## config.mk

```make
export PLATFORM = ihp-sg13g2
export DESIGN_NAME = ym_bus_writer
export DESIGN_NICKNAME = d
export VERILOG_FILES = /design/src/rtl/ym_bus_writer.sv
export SDC_FILE = /design/constraint.sdc
export NUM_CORES = 1
export LEC_CHECK = 0
export BUFFER_PORTS_ARGS = -buffer_cell sg13g2_buf_2
export CORE_MARGIN = 20
export CORE_UTILIZATION = 61
export DETAILED_ROUTE_END_ITERATION = 8
export GPL_ROUTABILITY_DRIVEN = 0
export PLACE_DENSITY = 0.83
export SLEW_MARGIN = 10
export SYNTH_ARGS = -nofsm -noshare
export SYNTH_HDL_FRONTEND = slang
export SYNTH_SLANG_ARGS = --single-unit
```

## constraint.sdc

```tcl
create_clock -name clk -period 1.8 [get_ports clk]
set_input_delay 0.09 -clock clk [delete_from_list [all_inputs] [get_ports clk]]
set_output_delay 0.09 -clock clk [all_outputs]
set_load 0.02 [all_outputs]
```

## src/rtl/ym_bus_writer.sv

```systemverilog
// YM register-write bus initiator: queues (chip, port, reg, data) commands in a FIFO and
// replays each as an address-write cycle followed by a data-write cycle on cs/addr/din/wr_n.
module ym_bus_writer #(
    parameter int FIFO_DEPTH = 16,
    parameter int SETUP_CYC  = 2,
    parameter int STROBE_CYC = 4,
    parameter int HOLD_CYC   = 2,
    parameter int ADDR_WAIT  = 102,
    parameter int DATA_WAIT  = 498
) (
    input  logic       clk,
    input  logic       rst,
    input  logic       cmd_valid,
    output logic       cmd_ready,
    input  logic [5:0] cmd_chip,
    input  logic       cmd_port,
    input  logic [7:0] cmd_reg,
    input  logic [7:0] cmd_data,
    output logic [5:0] cs,
    output logic [1:0] addr,
    output logic [7:0] din,
    output logic       wr_n,
    output logic       busy
);

    localparam int MAX_SS = (SETUP_CYC > STROBE_CYC) ? SETUP_CYC : STROBE_CYC;
    localparam int MAX_SH = (MAX_SS > HOLD_CYC) ? MAX_SS : HOLD_CYC;
    localparam int MAX_SA = (MAX_SH > ADDR_WAIT) ? MAX_SH : ADDR_WAIT;
    localparam int MAX_P  = (MAX_SA > DATA_WAIT) ? MAX_SA : DATA_WAIT;
    localparam int CNT_W  = $clog2(MAX_P) + 1;
    localparam int PTR_W  = $clog2(FIFO_DEPTH);
    localparam int ENTRY_W = 23;

    localparam logic [CNT_W-1:0] CNT_ZERO  = CNT_W'(0);
    localparam logic [CNT_W-1:0] LD_SETUP  = CNT_W'(SETUP_CYC - 1);
    localparam logic [CNT_W-1:0] LD_STROBE = CNT_W'(STROBE_CYC - 1);
    localparam logic [CNT_W-1:0] LD_HOLD   = CNT_W'(HOLD_CYC - 1);
    localparam logic [CNT_W-1:0] LD_AWAIT  = CNT_W'(ADDR_WAIT - 1);
    localparam logic [CNT_W-1:0] LD_DWAIT  = CNT_W'(DATA_WAIT - 1);
    localparam logic [PTR_W:0]   CNT_FULL  = (PTR_W+1)'(FIFO_DEPTH);
    localparam logic [PTR_W:0]   CNT_EMPTY = (PTR_W+1)'(0);

    typedef enum logic [3:0] {
        IDLE, A_SETUP, A_STROBE, A_HOLD, A_WAIT, D_SETUP, D_STROBE, D_HOLD, D_WAIT
    } state_t;

    logic [ENTRY_W-1:0] mem_r [FIFO_DEPTH];
    logic [PTR_W-1:0]   wr_ptr_r, rd_ptr_r;
    logic [PTR_W:0]     count_r, count_next_s;
    logic               cmd_ready_r, busy_r;

    state_t             state_r;
    logic [CNT_W-1:0]   cnt_r;
    logic [5:0]         chip_r;
    logic               port_r;
    logic [7:0]         reg_r, data_r;
    logic [5:0]         cs_r;
    logic [1:0]         addr_r;
    logic [7:0]         din_r;
    logic               wr_n_r;

    logic               push_s, pop_s, start_s, fsm_idle_next_s, cnt_done_s;
    logic [5:0]         head_chip_s;
    logic               head_port_s;
    logic [7:0]         head_reg_s, head_data_s;

    assign {head_chip_s, head_port_s, head_reg_s, head_data_s} = mem_r[rd_ptr_r];

    // Handshake, pop decision and the FSM's next-idle prediction feeding the registered busy.
    always_comb begin
        push_s          = cmd_valid & cmd_ready_r;
        cnt_done_s      = (cnt_r == CNT_ZERO);
        pop_s           = 1'b0;
        fsm_idle_next_s = 1'b0;
        if (count_r != CNT_EMPTY) begin
            if (state_r == IDLE) begin
                pop_s = 1'b1;
            end else if ((state_r == D_WAIT) && cnt_done_s) begin
                pop_s = 1'b1;
            end else begin
                pop_s = 1'b0;
            end
        end else begin
            pop_s = 1'b0;
        end
        start_s = pop_s && (head_chip_s != 6'd0);
        if (state_r == IDLE) begin
            fsm_idle_next_s = !start_s;
        end else if ((state_r == D_WAIT) && cnt_done_s) begin
            fsm_idle_next_s = !start_s;
        end else begin
            fsm_idle_next_s = 1'b0;
        end
        count_next_s = count_r + (PTR_W+1)'(push_s) - (PTR_W+1)'(pop_s);
    end

    // FIFO storage; contents need no reset because the pointers gate every read.
    always_ff @(posedge clk) begin
        if (push_s) begin
            mem_r[wr_ptr_r] <= {cmd_chip, cmd_port, cmd_reg, cmd_data};
        end
    end

    // FIFO pointers, occupancy and the registered ready/busy flags.
    always_ff @(posedge clk) begin
        if (rst) begin
            wr_ptr_r    <= PTR_W'(0);
            rd_ptr_r    <= PTR_W'(0);
            count_r     <= CNT_EMPTY;
            cmd_ready_r <= 1'b1;
            busy_r      <= 1'b0;
        end else begin
            if (push_s) wr_ptr_r <= wr_ptr_r + PTR_W'(1);
            if (pop_s)  rd_ptr_r <= rd_ptr_r + PTR_W'(1);
            count_r     <= count_next_s;
            cmd_ready_r <= (count_next_s != CNT_FULL);
            busy_r      <= (count_next_s != CNT_EMPTY) || !fsm_idle_next_s;
        end
    end

    // Bus sequencer: each state loads the shared down-counter on entry and drives registered bus values.
    always_ff @(posedge clk) begin
        if (rst) begin
            state_r <= IDLE;
            cnt_r   <= CNT_ZERO;
            chip_r  <= 6'd0;
            port_r  <= 1'b0;
            reg_r   <= 8'd0;
            data_r  <= 8'd0;
            cs_r    <= 6'd0;
            addr_r  <= 2'd0;
            din_r   <= 8'd0;
            wr_n_r  <= 1'b1;
        end else begin
            case (state_r)
                IDLE: begin
                    if (start_s) begin
                        chip_r  <= head_chip_s;
                        port_r  <= head_port_s;
                        reg_r   <= head_reg_s;
                        data_r  <= head_data_s;
                        cs_r    <= head_chip_s;
                        addr_r  <= {head_port_s, 1'b0};
                        din_r   <= head_reg_s;
                        wr_n_r  <= 1'b1;
                        cnt_r   <= LD_SETUP;
                        state_r <= A_SETUP;
                    end
                end
                A_SETUP: begin
                    if (cnt_done_s) begin
                        wr_n_r  <= 1'b0;
                        cnt_r   <= LD_STROBE;
                        state_r <= A_STROBE;
                    end else begin
                        cnt_r <= cnt_r - CNT_W'(1);
                    end
                end
                A_STROBE: begin
                    if (cnt_done_s) begin
                        wr_n_r  <= 1'b1;
                        cnt_r   <= LD_HOLD;
                        state_r <= A_HOLD;
                    end else begin
                        cnt_r <= cnt_r - CNT_W'(1);
                    end
                end
                A_HOLD: begin
                    if (cnt_done_s) begin
                        cs_r    <= 6'd0;
                        addr_r  <= 2'd0;
                        din_r   <= 8'd0;
                        cnt_r   <= LD_AWAIT;
                        state_r <= A_WAIT;
                    end else begin
                        cnt_r <= cnt_r - CNT_W'(1);
                    end
                end
                A_WAIT: begin
                    if (cnt_done_s) begin
                        cs_r    <= chip_r;
                        addr_r  <= {port_r, 1'b1};
                        din_r   <= data_r;
                        cnt_r   <= LD_SETUP;
                        state_r <= D_SETUP;
                    end else begin
                        cnt_r <= cnt_r - CNT_W'(1);
                    end
                end
                D_SETUP: begin
                    if (cnt_done_s) begin
                        wr_n_r  <= 1'b0;
                        cnt_r   <= LD_STROBE;
                        state_r <= D_STROBE;
                    end else begin
                        cnt_r <= cnt_r - CNT_W'(1);
                    end
                end
                D_STROBE: begin
                    if (cnt_done_s) begin
                        wr_n_r  <= 1'b1;
                        cnt_r   <= LD_HOLD;
                        state_r <= D_HOLD;
                    end else begin
                        cnt_r <= cnt_r - CNT_W'(1);
                    end
                end
                D_HOLD: begin
                    if (cnt_done_s) begin
                        cs_r    <= 6'd0;
                        addr_r  <= 2'd0;
                        din_r   <= 8'd0;
                        cnt_r   <= LD_DWAIT;
                        state_r <= D_WAIT;
                    end else begin
                        cnt_r <= cnt_r - CNT_W'(1);
                    end
                end
                D_WAIT: begin
                    // Queued work chains straight into the next address setup without an IDLE cycle.
                    if (cnt_done_s) begin
                        if (start_s) begin
                            chip_r  <= head_chip_s;
                            port_r  <= head_port_s;
                            reg_r   <= head_reg_s;
                            data_r  <= head_data_s;
                            cs_r    <= head_chip_s;
                            addr_r  <= {head_port_s, 1'b0};
                            din_r   <= head_reg_s;
                            wr_n_r  <= 1'b1;
                            cnt_r   <= LD_SETUP;
                            state_r <= A_SETUP;
                        end else begin
                            state_r <= IDLE;
                        end
                    end else begin
                        cnt_r <= cnt_r - CNT_W'(1);
                    end
                end
                default: begin
                    state_r <= IDLE;
                    cnt_r   <= CNT_ZERO;
                    cs_r    <= 6'd0;
                    addr_r  <= 2'd0;
                    din_r   <= 8'd0;
                    wr_n_r  <= 1'b1;
                end
            endcase
        end
    end

    assign cmd_ready = cmd_ready_r;
    assign busy      = busy_r;
    assign cs        = cs_r;
    assign addr      = addr_r;
    assign din       = din_r;
    assign wr_n      = wr_n_r;

endmodule

```

==> results of run 1 <==
## kinds of logic after synthesis
family,synth area share
other cells,0.0001971
flops,0.5762
buf+inv,0.04820
xor+xnor,0.005914
simple gates,0.04189
mux,0.2858
compound gates,0.04175
## sequential cells by signal, indices dropped and copies added (netlist names), 2 cells and up, named ones only
name	cells
addr	2
chip_r	6
cnt_r	10
count_r	5
cs	6
data_r	8
din	8
mem_r	368
rd_ptr_r	4
state_r	4
wr_ptr_r	4
## repair_timing
| action | CTS | global route |
|---|---|---|
| hold buffers | 20 | 0 |
| setup endpoints to repair | 41 | 44 |
| hold endpoints to repair | 51 | 0 |
| resized for setup | 16 | 40 |
| setup buffers | 11 | 6 |
| pin swaps | 23 | 21 |
## path summary, 6_finish.rpt
kind / to / cells after the start / from
hold reg to reg: cnt_r[9] / 2 / cnt_r[9]
setup reg to reg: din[7] / 12 / flop
setup / recovery: din[7] / 12 / flop
hold / removal: cnt_r[0] / 3 / rst
## worst reg2reg max path, stage by stage (launching register included)
cell and delay (ns):
dfrbpq_2 0.20, buf_8 0.10, buf_8 0.09, mux4_1 0.23
a22oi_1 0.14, nand4_1 0.18, nor4_2 0.25, buf_1 0.12
a221oi_1 0.07, buf_4 0.14, buf_8 0.09, a21oi_2 0.10
nor2b_2 0.13
## metrics by stage
step / std cells / setup TNS [ns] / hold WS [ns]
5_1_grt: 2067 / -7.143 / 0.06822
2_1_floorplan: 1861 / 0 / 0.2541
6_report: 2067 / -3.114 / 0.07425
4_1_cts: 2062 / -2.020 / 0.03597
3_5_place_dp: 1964 / -3.470 / 0.2753
3_3_place_gp: 1964 / -1.318 / 0.2650
## final cells by class
cell class | count | area, um2 | area share
Multi-Input combinational cell | 805 | 13950 | 0.3146
Inverter | 17 | 92.53 | 0.002087
Clock inverter | 1 | 5.443 | 0.0001228
Clock buffer | 66 | 2798 | 0.06310
Tie cell | 433 | 3143 | 0.07087
Timing Repair Buffer | 312 | 3137 | 0.07075
Sequential cell | 433 | 21220 | 0.4785
## layer usage
layer / part of all wire / up-vias
Metal5: 0.0017 / -
Metal4: 0.036 / 15
Metal3: 0.44 / 311
Metal2: 0.52 / 5921
Metal1: - / 6451
## layout by cell type (no fill, tap or decap), drive strengths merged, types with 6 or more instances in the layout
master,instances
nand3,6
or2,6
o21ai,31
dfrbpq,433
tiehi,433
a221oi,6
mux2,372
nor2b,16
nand2,43
buf,358
mux4,99
inv,18
nor4,8
nor2,57
nor3,12
a22oi,40
xnor2,10
dlygate4sd3,20
a21oi,44
a21o,23
and2,9
## power by group
part / total, uW / switching [uW] / internal, uW
logic: 5870 / 2820 / 3050
clock network: 7650 / 2720 / 4940
registers: 15400 / 582 / 14800
==> impl_metrics.toml, run 1 <==
[final_layout]
drive_gt1_frac = 0.1180
areaGrowthSynthToFinish_pct = 20.44
n_fill_cell = 2179
fin_nets = 2092
final_area_mm2 = 0.04434
fin_util = 0.7472
antenna_cells = 0

[global_routing]
antenna_found_initial = 0
grt-ovfl-total = 0
metal2_usage = 0.2621
top_usage_layer = "Metal2"
grt_max_degree = 9
grt_usage = 0.1081
grt_pass1_vias = 13568
grt_pass1_wl_um = 101900
grtUsagemetal3 = 0.1726
grtUsagemetal4 = 0.007803

[floorplan]
dieHeight_um = 285.7
start_util = 0.6204
tapCellCount = 0
ios = 45
core-area_mm2 = 0.05934
num_rows = 64
dieArea_mm2 = 0.08160
die_x_um = 285.7

[placement]
io_buffers = 44
dpl_cell_area_mm2 = 0.04074
pre_cts_ws_ns = -0.2320
hpwl_um = 49630

[cts]
htree_levels = 3
cts_buffers = 64
path_clk_slew_ns = 0.03
clk_latency_ns = 0.34
cts_tree = "built"
clockRootBuffer = "buf_8"
clk_path_buf_depth = 3
cts_sinks = 433

[worst_hold_path]
hp-class = "primary input to flop"

[synth]
ys_top_cells_by_area = "dfrbpq_1, mux2_1, mux4_1"
avgSynthCellArea_um2 = 25.76
syn_inst = 1429
yosysMostFrequentCell = "dfrbpq_1"
ys_warn_count = 1
synthesis.area_mm2 = 0.03681
ys_top_cells_by_count = "dfrbpq_1, mux2_1, buf_1, mux4_1, nor2_1"
synth_seq_cells = 433
netlist.top_cell.by_area = "dfrbpq_1"
synthDistinctLibCells = 35
seq_area_frac_synth = 0.5762
ys.flop_type = "dfrbpq_1"
netlist.area_leader.share = 0.5762

[outcome]
violations = "setup timing"
status = "finished, violations left"

[sta]
fanout_violations = 0
relSlewSlack = 0.8341
finalMaxSlewViolations = 0
worst_clock_skew_ns = 0.01266
max_freq_ghz = 0.5146
fin_ws_ns = -0.1432
hold_viol_final = 0
period_share = 1.080
worstMarginPinSlew_ns = 0.4161
rsz0062_at_grt = "yes"
setup_viol = 39
fin_crit_ns = 1.943

[route]
drt_wl_total_um = 67830
route.detailed.drc = 0
wl_metal4_um = 2433
wl_per_cell_um = 32.82
num_vias = 12698
ant_nets = 0
viasPerCell = 6.143
drt_iter0_markers = 629
dr.pass1.iters = 5
wl_metal3_um = 29980
wl_metal2_um = 35300

[pwr]
power_uw = 28880
power_density_mw_per_mm2 = 651.4
ir_worst_vdd_mv = 7.982
p_leak_uw = 1.285

[critical_path]
critPathCaptureType = "flop"
path_class = "flop to flop"
max_stage_delay_ns = 0.25
crit_chain = "buf_8, buf_8, mux4_1, a22oi_1, nand4_1, nor4_2, buf_1, a221oi_1, buf_4, buf_8, a21oi_2, nor2b_2"
path_delay_family = "simple AND/OR/NAND/NOR gates"
timing.critical_path.mode_cell = "buf_8"
path_max_fanout = 7
path_buf_inv = 5
critPathSlowestCell = "nor4_2"
cp.arrival_ns = 2.17
startpoint_type = "flop"
r2r_slack_ns = -0.14
critPathRequiredTime_ns = 2.02

[run]
maxCapViolations = 0
No activity file was read; power rests on OpenSTA's default activity.
==> run 2: changes to the inputs <==
==> constraint.sdc (replaced) <==
create_clock -name clk -period 1.9 [get_ports clk]
set_input_delay 0.095 -clock clk [delete_from_list [all_inputs] [get_ports clk]]
set_output_delay 0.095 -clock clk [all_outputs]
set_load 0.02 [all_outputs]
==> run 2 against run 1 <==
  * The run still ends with setup timing unresolved
  * Sequential share of layout area is 0.27 points higher
  * Final area fell by 0.57%
  * Via count fell by 0.86%
  * Clock skew grew 0.0026 ns
==> impl_metrics.toml, run 2 (synthesized netlist as in run 1, its figures left out) <==
[outcome]
status = "finished, violations left"
violations = "setup timing"

[cts]
path_clk_slew_ns = 0.03
clk_path_buf_depth = 3
clk_latency_ns = 0.35
cts_buffers = 64
cts_tree = "built"
htree_levels = 3
cts_sinks = 433
clockRootBuffer = "buf_8"

[sta]
worst_clock_skew_ns = 0.01527
setup_viol = 9
max_freq_ghz = 0.5182
fin_crit_ns = 1.930
worstMarginPinSlew_ns = 0.4354
rsz0062_at_grt = "yes"
period_share = 1.016
hold_viol_final = 0
finalMaxSlewViolations = 0
fanout_violations = 0
relSlewSlack = 0.8264
fin_ws_ns = -0.02973

[critical_path]
path_class = "flop to flop"
r2r_slack_ns = -0.03
max_stage_delay_ns = 0.27
critPathRequiredTime_ns = 2.12
critPathSlowestCell = "a221oi_1"
critPathCaptureType = "flop"
reg2reg_to = "cs[4]"
worstRegToRegCells = 11
crit_chain = "buf_8, mux2_1, a221oi_1, a221oi_1, nor4_2, buf_2, a221oi_1, buf_4, buf_8, nor2_2, a21o_1"
timing.critical_path.mode_cell = "a221oi_1"
path_max_fanout = 8
startpoint_type = "flop"
cp.arrival_ns = 2.14

[route]
wl_metal2_um = 35500
maxUsedRoutingLayer = "Metal5"
num_vias = 12589
drt_iter0_markers = 731
wl_metal4_um = 2099
route.detailed.drc = 0
ant_nets = 0
viasPerCell = 6.126
wl_metal3_um = 29700
drt_wl_total_um = 67300
dr.pass1.iters = 5
wl_per_cell_um = 32.75

[placement]
hpwl_um = 48350
dpl_cell_area_mm2 = 0.04064
placed_cells = 1955
io_buffers = 44

[final_layout]
fin_nets = 2080
final_cells = 2055
largest_reg_flops = 368
layout_commonest_cell = "tiehi"
final_area_mm2 = 0.04409
reg.largest.list = "mem_r: 368 flops, cnt_r: 10 flops"
layout_common_cells = "tiehi, dfrbpq_1, mux2_1"
antenna_cells = 0
fin_util = 0.7430
areaGrowthSynthToFinish_pct = 19.76
largest_register = "mem_r"
drive_gt1_frac = 0.1056

[run]
maxCapViolations = 0

[worst_hold_path]
holdPathStages = 3
holdCritStartpoint = "rst"
hold_end = "cnt_r[0]"
hp-class = "primary input to flop"

[floorplan]
dieArea_mm2 = 0.08160
dieHeight_um = 285.7
tapCellCount = 0
start_util = 0.6204
ios = 45
core-area_mm2 = 0.05934
num_rows = 64
die_x_um = 285.7

[pwr]
p_leak_uw = 1.282
power_density_mw_per_mm2 = 616.5
power_uw = 27180
ir_worst_vdd_mv = 12.04

[global_routing]
antenna_found_initial = 0
grt_max_degree = 9
grt-ovfl-total = 0
grt_pass1_wl_um = 100800
grt_usage = 0.1069
grt_pass1_vias = 13277
run 2: area by class of cell:
cell class                 instances  area (um2)
clock buffer                      66        2798
clock inverter                     1       5.443
fill                            2271       15250
inverter                          17       92.53
multi-input combinational        805       13850
sequential                       433       21220
tie                              433        3143
timing repair buffer             300        2987
run 2: where the power goes:
part           total, uW  switching, uW  internal, uW
clock               7260           2580          4680
combinational       5380           2580          2800
sequential         14500            541         14000
run 2: timing repair:
item,in CTS,in global routing
pin swaps,8,19
resized for setup,11,28
setup buffers,6,9
hold buffers,19,0
endpoints found under the setup margin,40,46
hold endpoints to repair,42,0
run 2: metal layers:
metal / global-route usage / up-vias
Metal1: - / 6432
Metal2: 0.2653 / 5863
Metal3: 0.1706 / 292
Metal4: 0.001752 / 2
Metal5: 0 / -
run 2: worst max path at each step:
stage | from | to | slack [ns] | cells after the start
CTS | flop | cnt_r[8] | 0.008 | 12
finish | flop | cs[4] | -0.03 | 11
detailed placement | flop | din[5] | -0.21 | 10
floorplan | flop | din[4] | 0.27 | 12
global placement | flop | din[5] | -0.16 | 10
global route | flop | cs[4] | -0.15 | 11
run 2: through the flow:
step	TNS, ns	hold slack, ns	setup slack (ns)
5_1_grt	-2.902	0.03943	-0.1506
3_5_place_dp	-1.942	0.2696	-0.2074
2_1_floorplan	0	0.2541	0.2734
6_report	-0.08969	0.07083	-0.02973
3_3_place_gp	-1.043	0.2666	-0.1607
4_1_cts	0	0.04426	0.008386
run 2: worst max-delay path: cells and delay by family (launching register included):
family	cells	cell delay, ns
multiplexers	1	0.16
flip-flops	1	0.21
buffers and inverters	4	0.44
AO/OA/AOI/OAI	4	0.71
AND/OR/NAND/NOR	2	0.26
==> run 3: changes to the inputs <==
--- a/config.mk
+++ b/config.mk
@@ -6,11 +6,15 @@
 export NUM_CORES = 1
 export LEC_CHECK = 0
 export BUFFER_PORTS_ARGS = -buffer_cell sg13g2_buf_2
+export CAP_MARGIN = 30
+export CELL_PAD_IN_SITES_DETAIL_PLACEMENT = 1
+export CELL_PAD_IN_SITES_GLOBAL_PLACEMENT = 2
 export CORE_MARGIN = 20
-export CORE_UTILIZATION = 61
+export CORE_UTILIZATION = 47
 export DETAILED_ROUTE_END_ITERATION = 8
 export GPL_ROUTABILITY_DRIVEN = 0
-export PLACE_DENSITY = 0.83
+export PLACE_DENSITY = 0.82
+export SKIP_CTS_REPAIR_TIMING = 1
 export SLEW_MARGIN = 10
 export SYNTH_ARGS = -nofsm -noshare
 export SYNTH_HDL_FRONTEND = slang
==> run 3 against run 2 <==
  * The flow still finishes with violations (setup timing)
  * Core utilization shrank 17 points
  * Global-route usage shrank 1.7 points
  * Via count shrank 2.9%
  * Setup slack gained 0.023 ns
  * Combinational power shrank 2%
  * Largest power group unchanged
==> impl_metrics.toml, run 3 (synthesized netlist as in run 1, its figures left out) <==
[outcome]
status = "finished, violations left"
violations = "setup timing"

[floorplan]
dieHeight_um = 319.9
ios = 45
dieArea_mm2 = 0.1023
tapCellCount = 0
start_util = 0.4776
die_x_um = 319.9
num_rows = 73
core-area_mm2 = 0.07709

[critical_path]
path_delay_family = "buffers and inverters"
critPathRequiredTime_ns = 2.06
path_class = "flop to flop"
crit_chain = "buf_8, mux4_1, a22oi_1, buf_4, nand4_1, nor4_2, buf_2, buf_1, nor2_2, buf_1, nor4_2, a21oi_1"
cp.arrival_ns = 2.07
critPathSlowestCell = "mux4_1"
max_stage_delay_ns = 0.25
startpoint_type = "flop"
path_max_fanout = 6
path_buf_inv = 5
critPathCaptureType = "flop"

[sta]
fin_ws_ns = -0.006982
fin_setup_tns_ns = -0.01259
worstMarginPinSlew_ns = 0.4243
rsz0062_at_grt = "yes"
fanout_violations = 0
fin_crit_ns = 1.907
hold_viol_final = 0
finalMaxSlewViolations = 0
period_share = 1.004
relSlewSlack = 0.8308
max_freq_ghz = 0.5244
worst_clock_skew_ns = 0.006176
setup_viol = 4

[cts]
clk_path_buf_depth = 3
clockRootBuffer = "buf_16"
path_clk_slew_ns = 0.03
clk_latency_ns = 0.29
cts_tree = "built"
htree_levels = 3
cts_sinks = 433
cts_buffers = 64

[global_routing]
grt_pass1_vias = 13834
antenna_found_initial = 0
grt_usage = 0.09027
grt-ovfl-total = 0
grt_pass1_wl_um = 106500
grt_max_degree = 9

[route]
route.detailed.drc = 0
dr.pass1.iters = 4
drt_iter0_markers = 432
viasPerCell = 5.991
drt_wl_total_um = 70690
wl_per_cell_um = 34.65
num_vias = 12222
ant_nets = 0

[final_layout]
areaGrowthSynthToFinish_pct = 20.28
antenna_cells = 0
layout_commonest_cell = "tiehi"
seq_area_mm2 = 0.02122
largest_register = "mem_r"
layout_common_cells = "tiehi, dfrbpq_1, mux2_1"
largest_reg_flops = 368
multi_input_area_mm2 = 0.01385
n_fill_cell = 4351
reg.largest.list = "mem_r: 368 flops, cnt_r: 10 flops"
fin_nets = 2065
drive_gt1_frac = 0.1157

[placement]
pre_cts_ws_ns = -0.1459
hpwl_um = 51980
io_buffers = 44

[run]
maxCapViolations = 0

[pwr]
power_density_mw_per_mm2 = 620.5
ir_worst_vdd_mv = 17.23
p_leak_uw = 2.190

[worst_hold_path]
hp-class = "primary input to flop"
run 3: metal layers:
layer | wire length (um) | global-route usage | part of all wire
Metal5 | 0 | 0 | 0
Metal4 | 596 | 0.0001250 | 0.0084
Metal3 | 31820 | 0.1488 | 0.45
Metal2 | 38270 | 0.2191 | 0.54
run 3: power by group:
part	internal, uW	switching [uW]
clock network	5050	2670
logic	2640	2620
registers	14000	492
total	21700	5790
run 3: path summary, 6_finish.rpt:
kind,startpoint,to,slack [ns],depth (start not counted)
worst max-delay path,flop,busy,-0.007,12
worst min-delay path,rst,cs[5],0.04,3
worst max register to register,flop,busy,-0.007,12
worst min register to register,cnt_r[9],cnt_r[9],0.28,2
run 3: area by class of cell:
cell class | count | share of cell area
Multi-Input combinational cell | 805 | 0.3129
Sequential cell | 433 | 0.4792
Timing Repair Buffer | 285 | 0.06712
Clock inverter | 1 | 0.0001229
Tie cell | 433 | 0.07097
Clock buffer | 66 | 0.06761
Inverter | 17 | 0.002090
run 3: stage by stage:
stage	hold WS, ns	cell area [um2]	util	total power (uW)	std cells
5_1_grt	0.004951	44280	0.5744	28450	2040
2_1_floorplan	0.2541	39950	-	18320	1861
4_1_cts	-0.03556	43840	0.5687	27320	2015
3_5_place_dp	0.2740	40840	0.5298	19580	1948
6_report	0.03731	44280	0.5744	27480	2040
3_3_place_gp	0.2711	40840	0.5298	19440	1948
run 3: tightest hold or removal path, cell delays in order:
cell,delay [ns]
buf_2,0.10
a21oi_2,0.04
nor2b_1,0.06
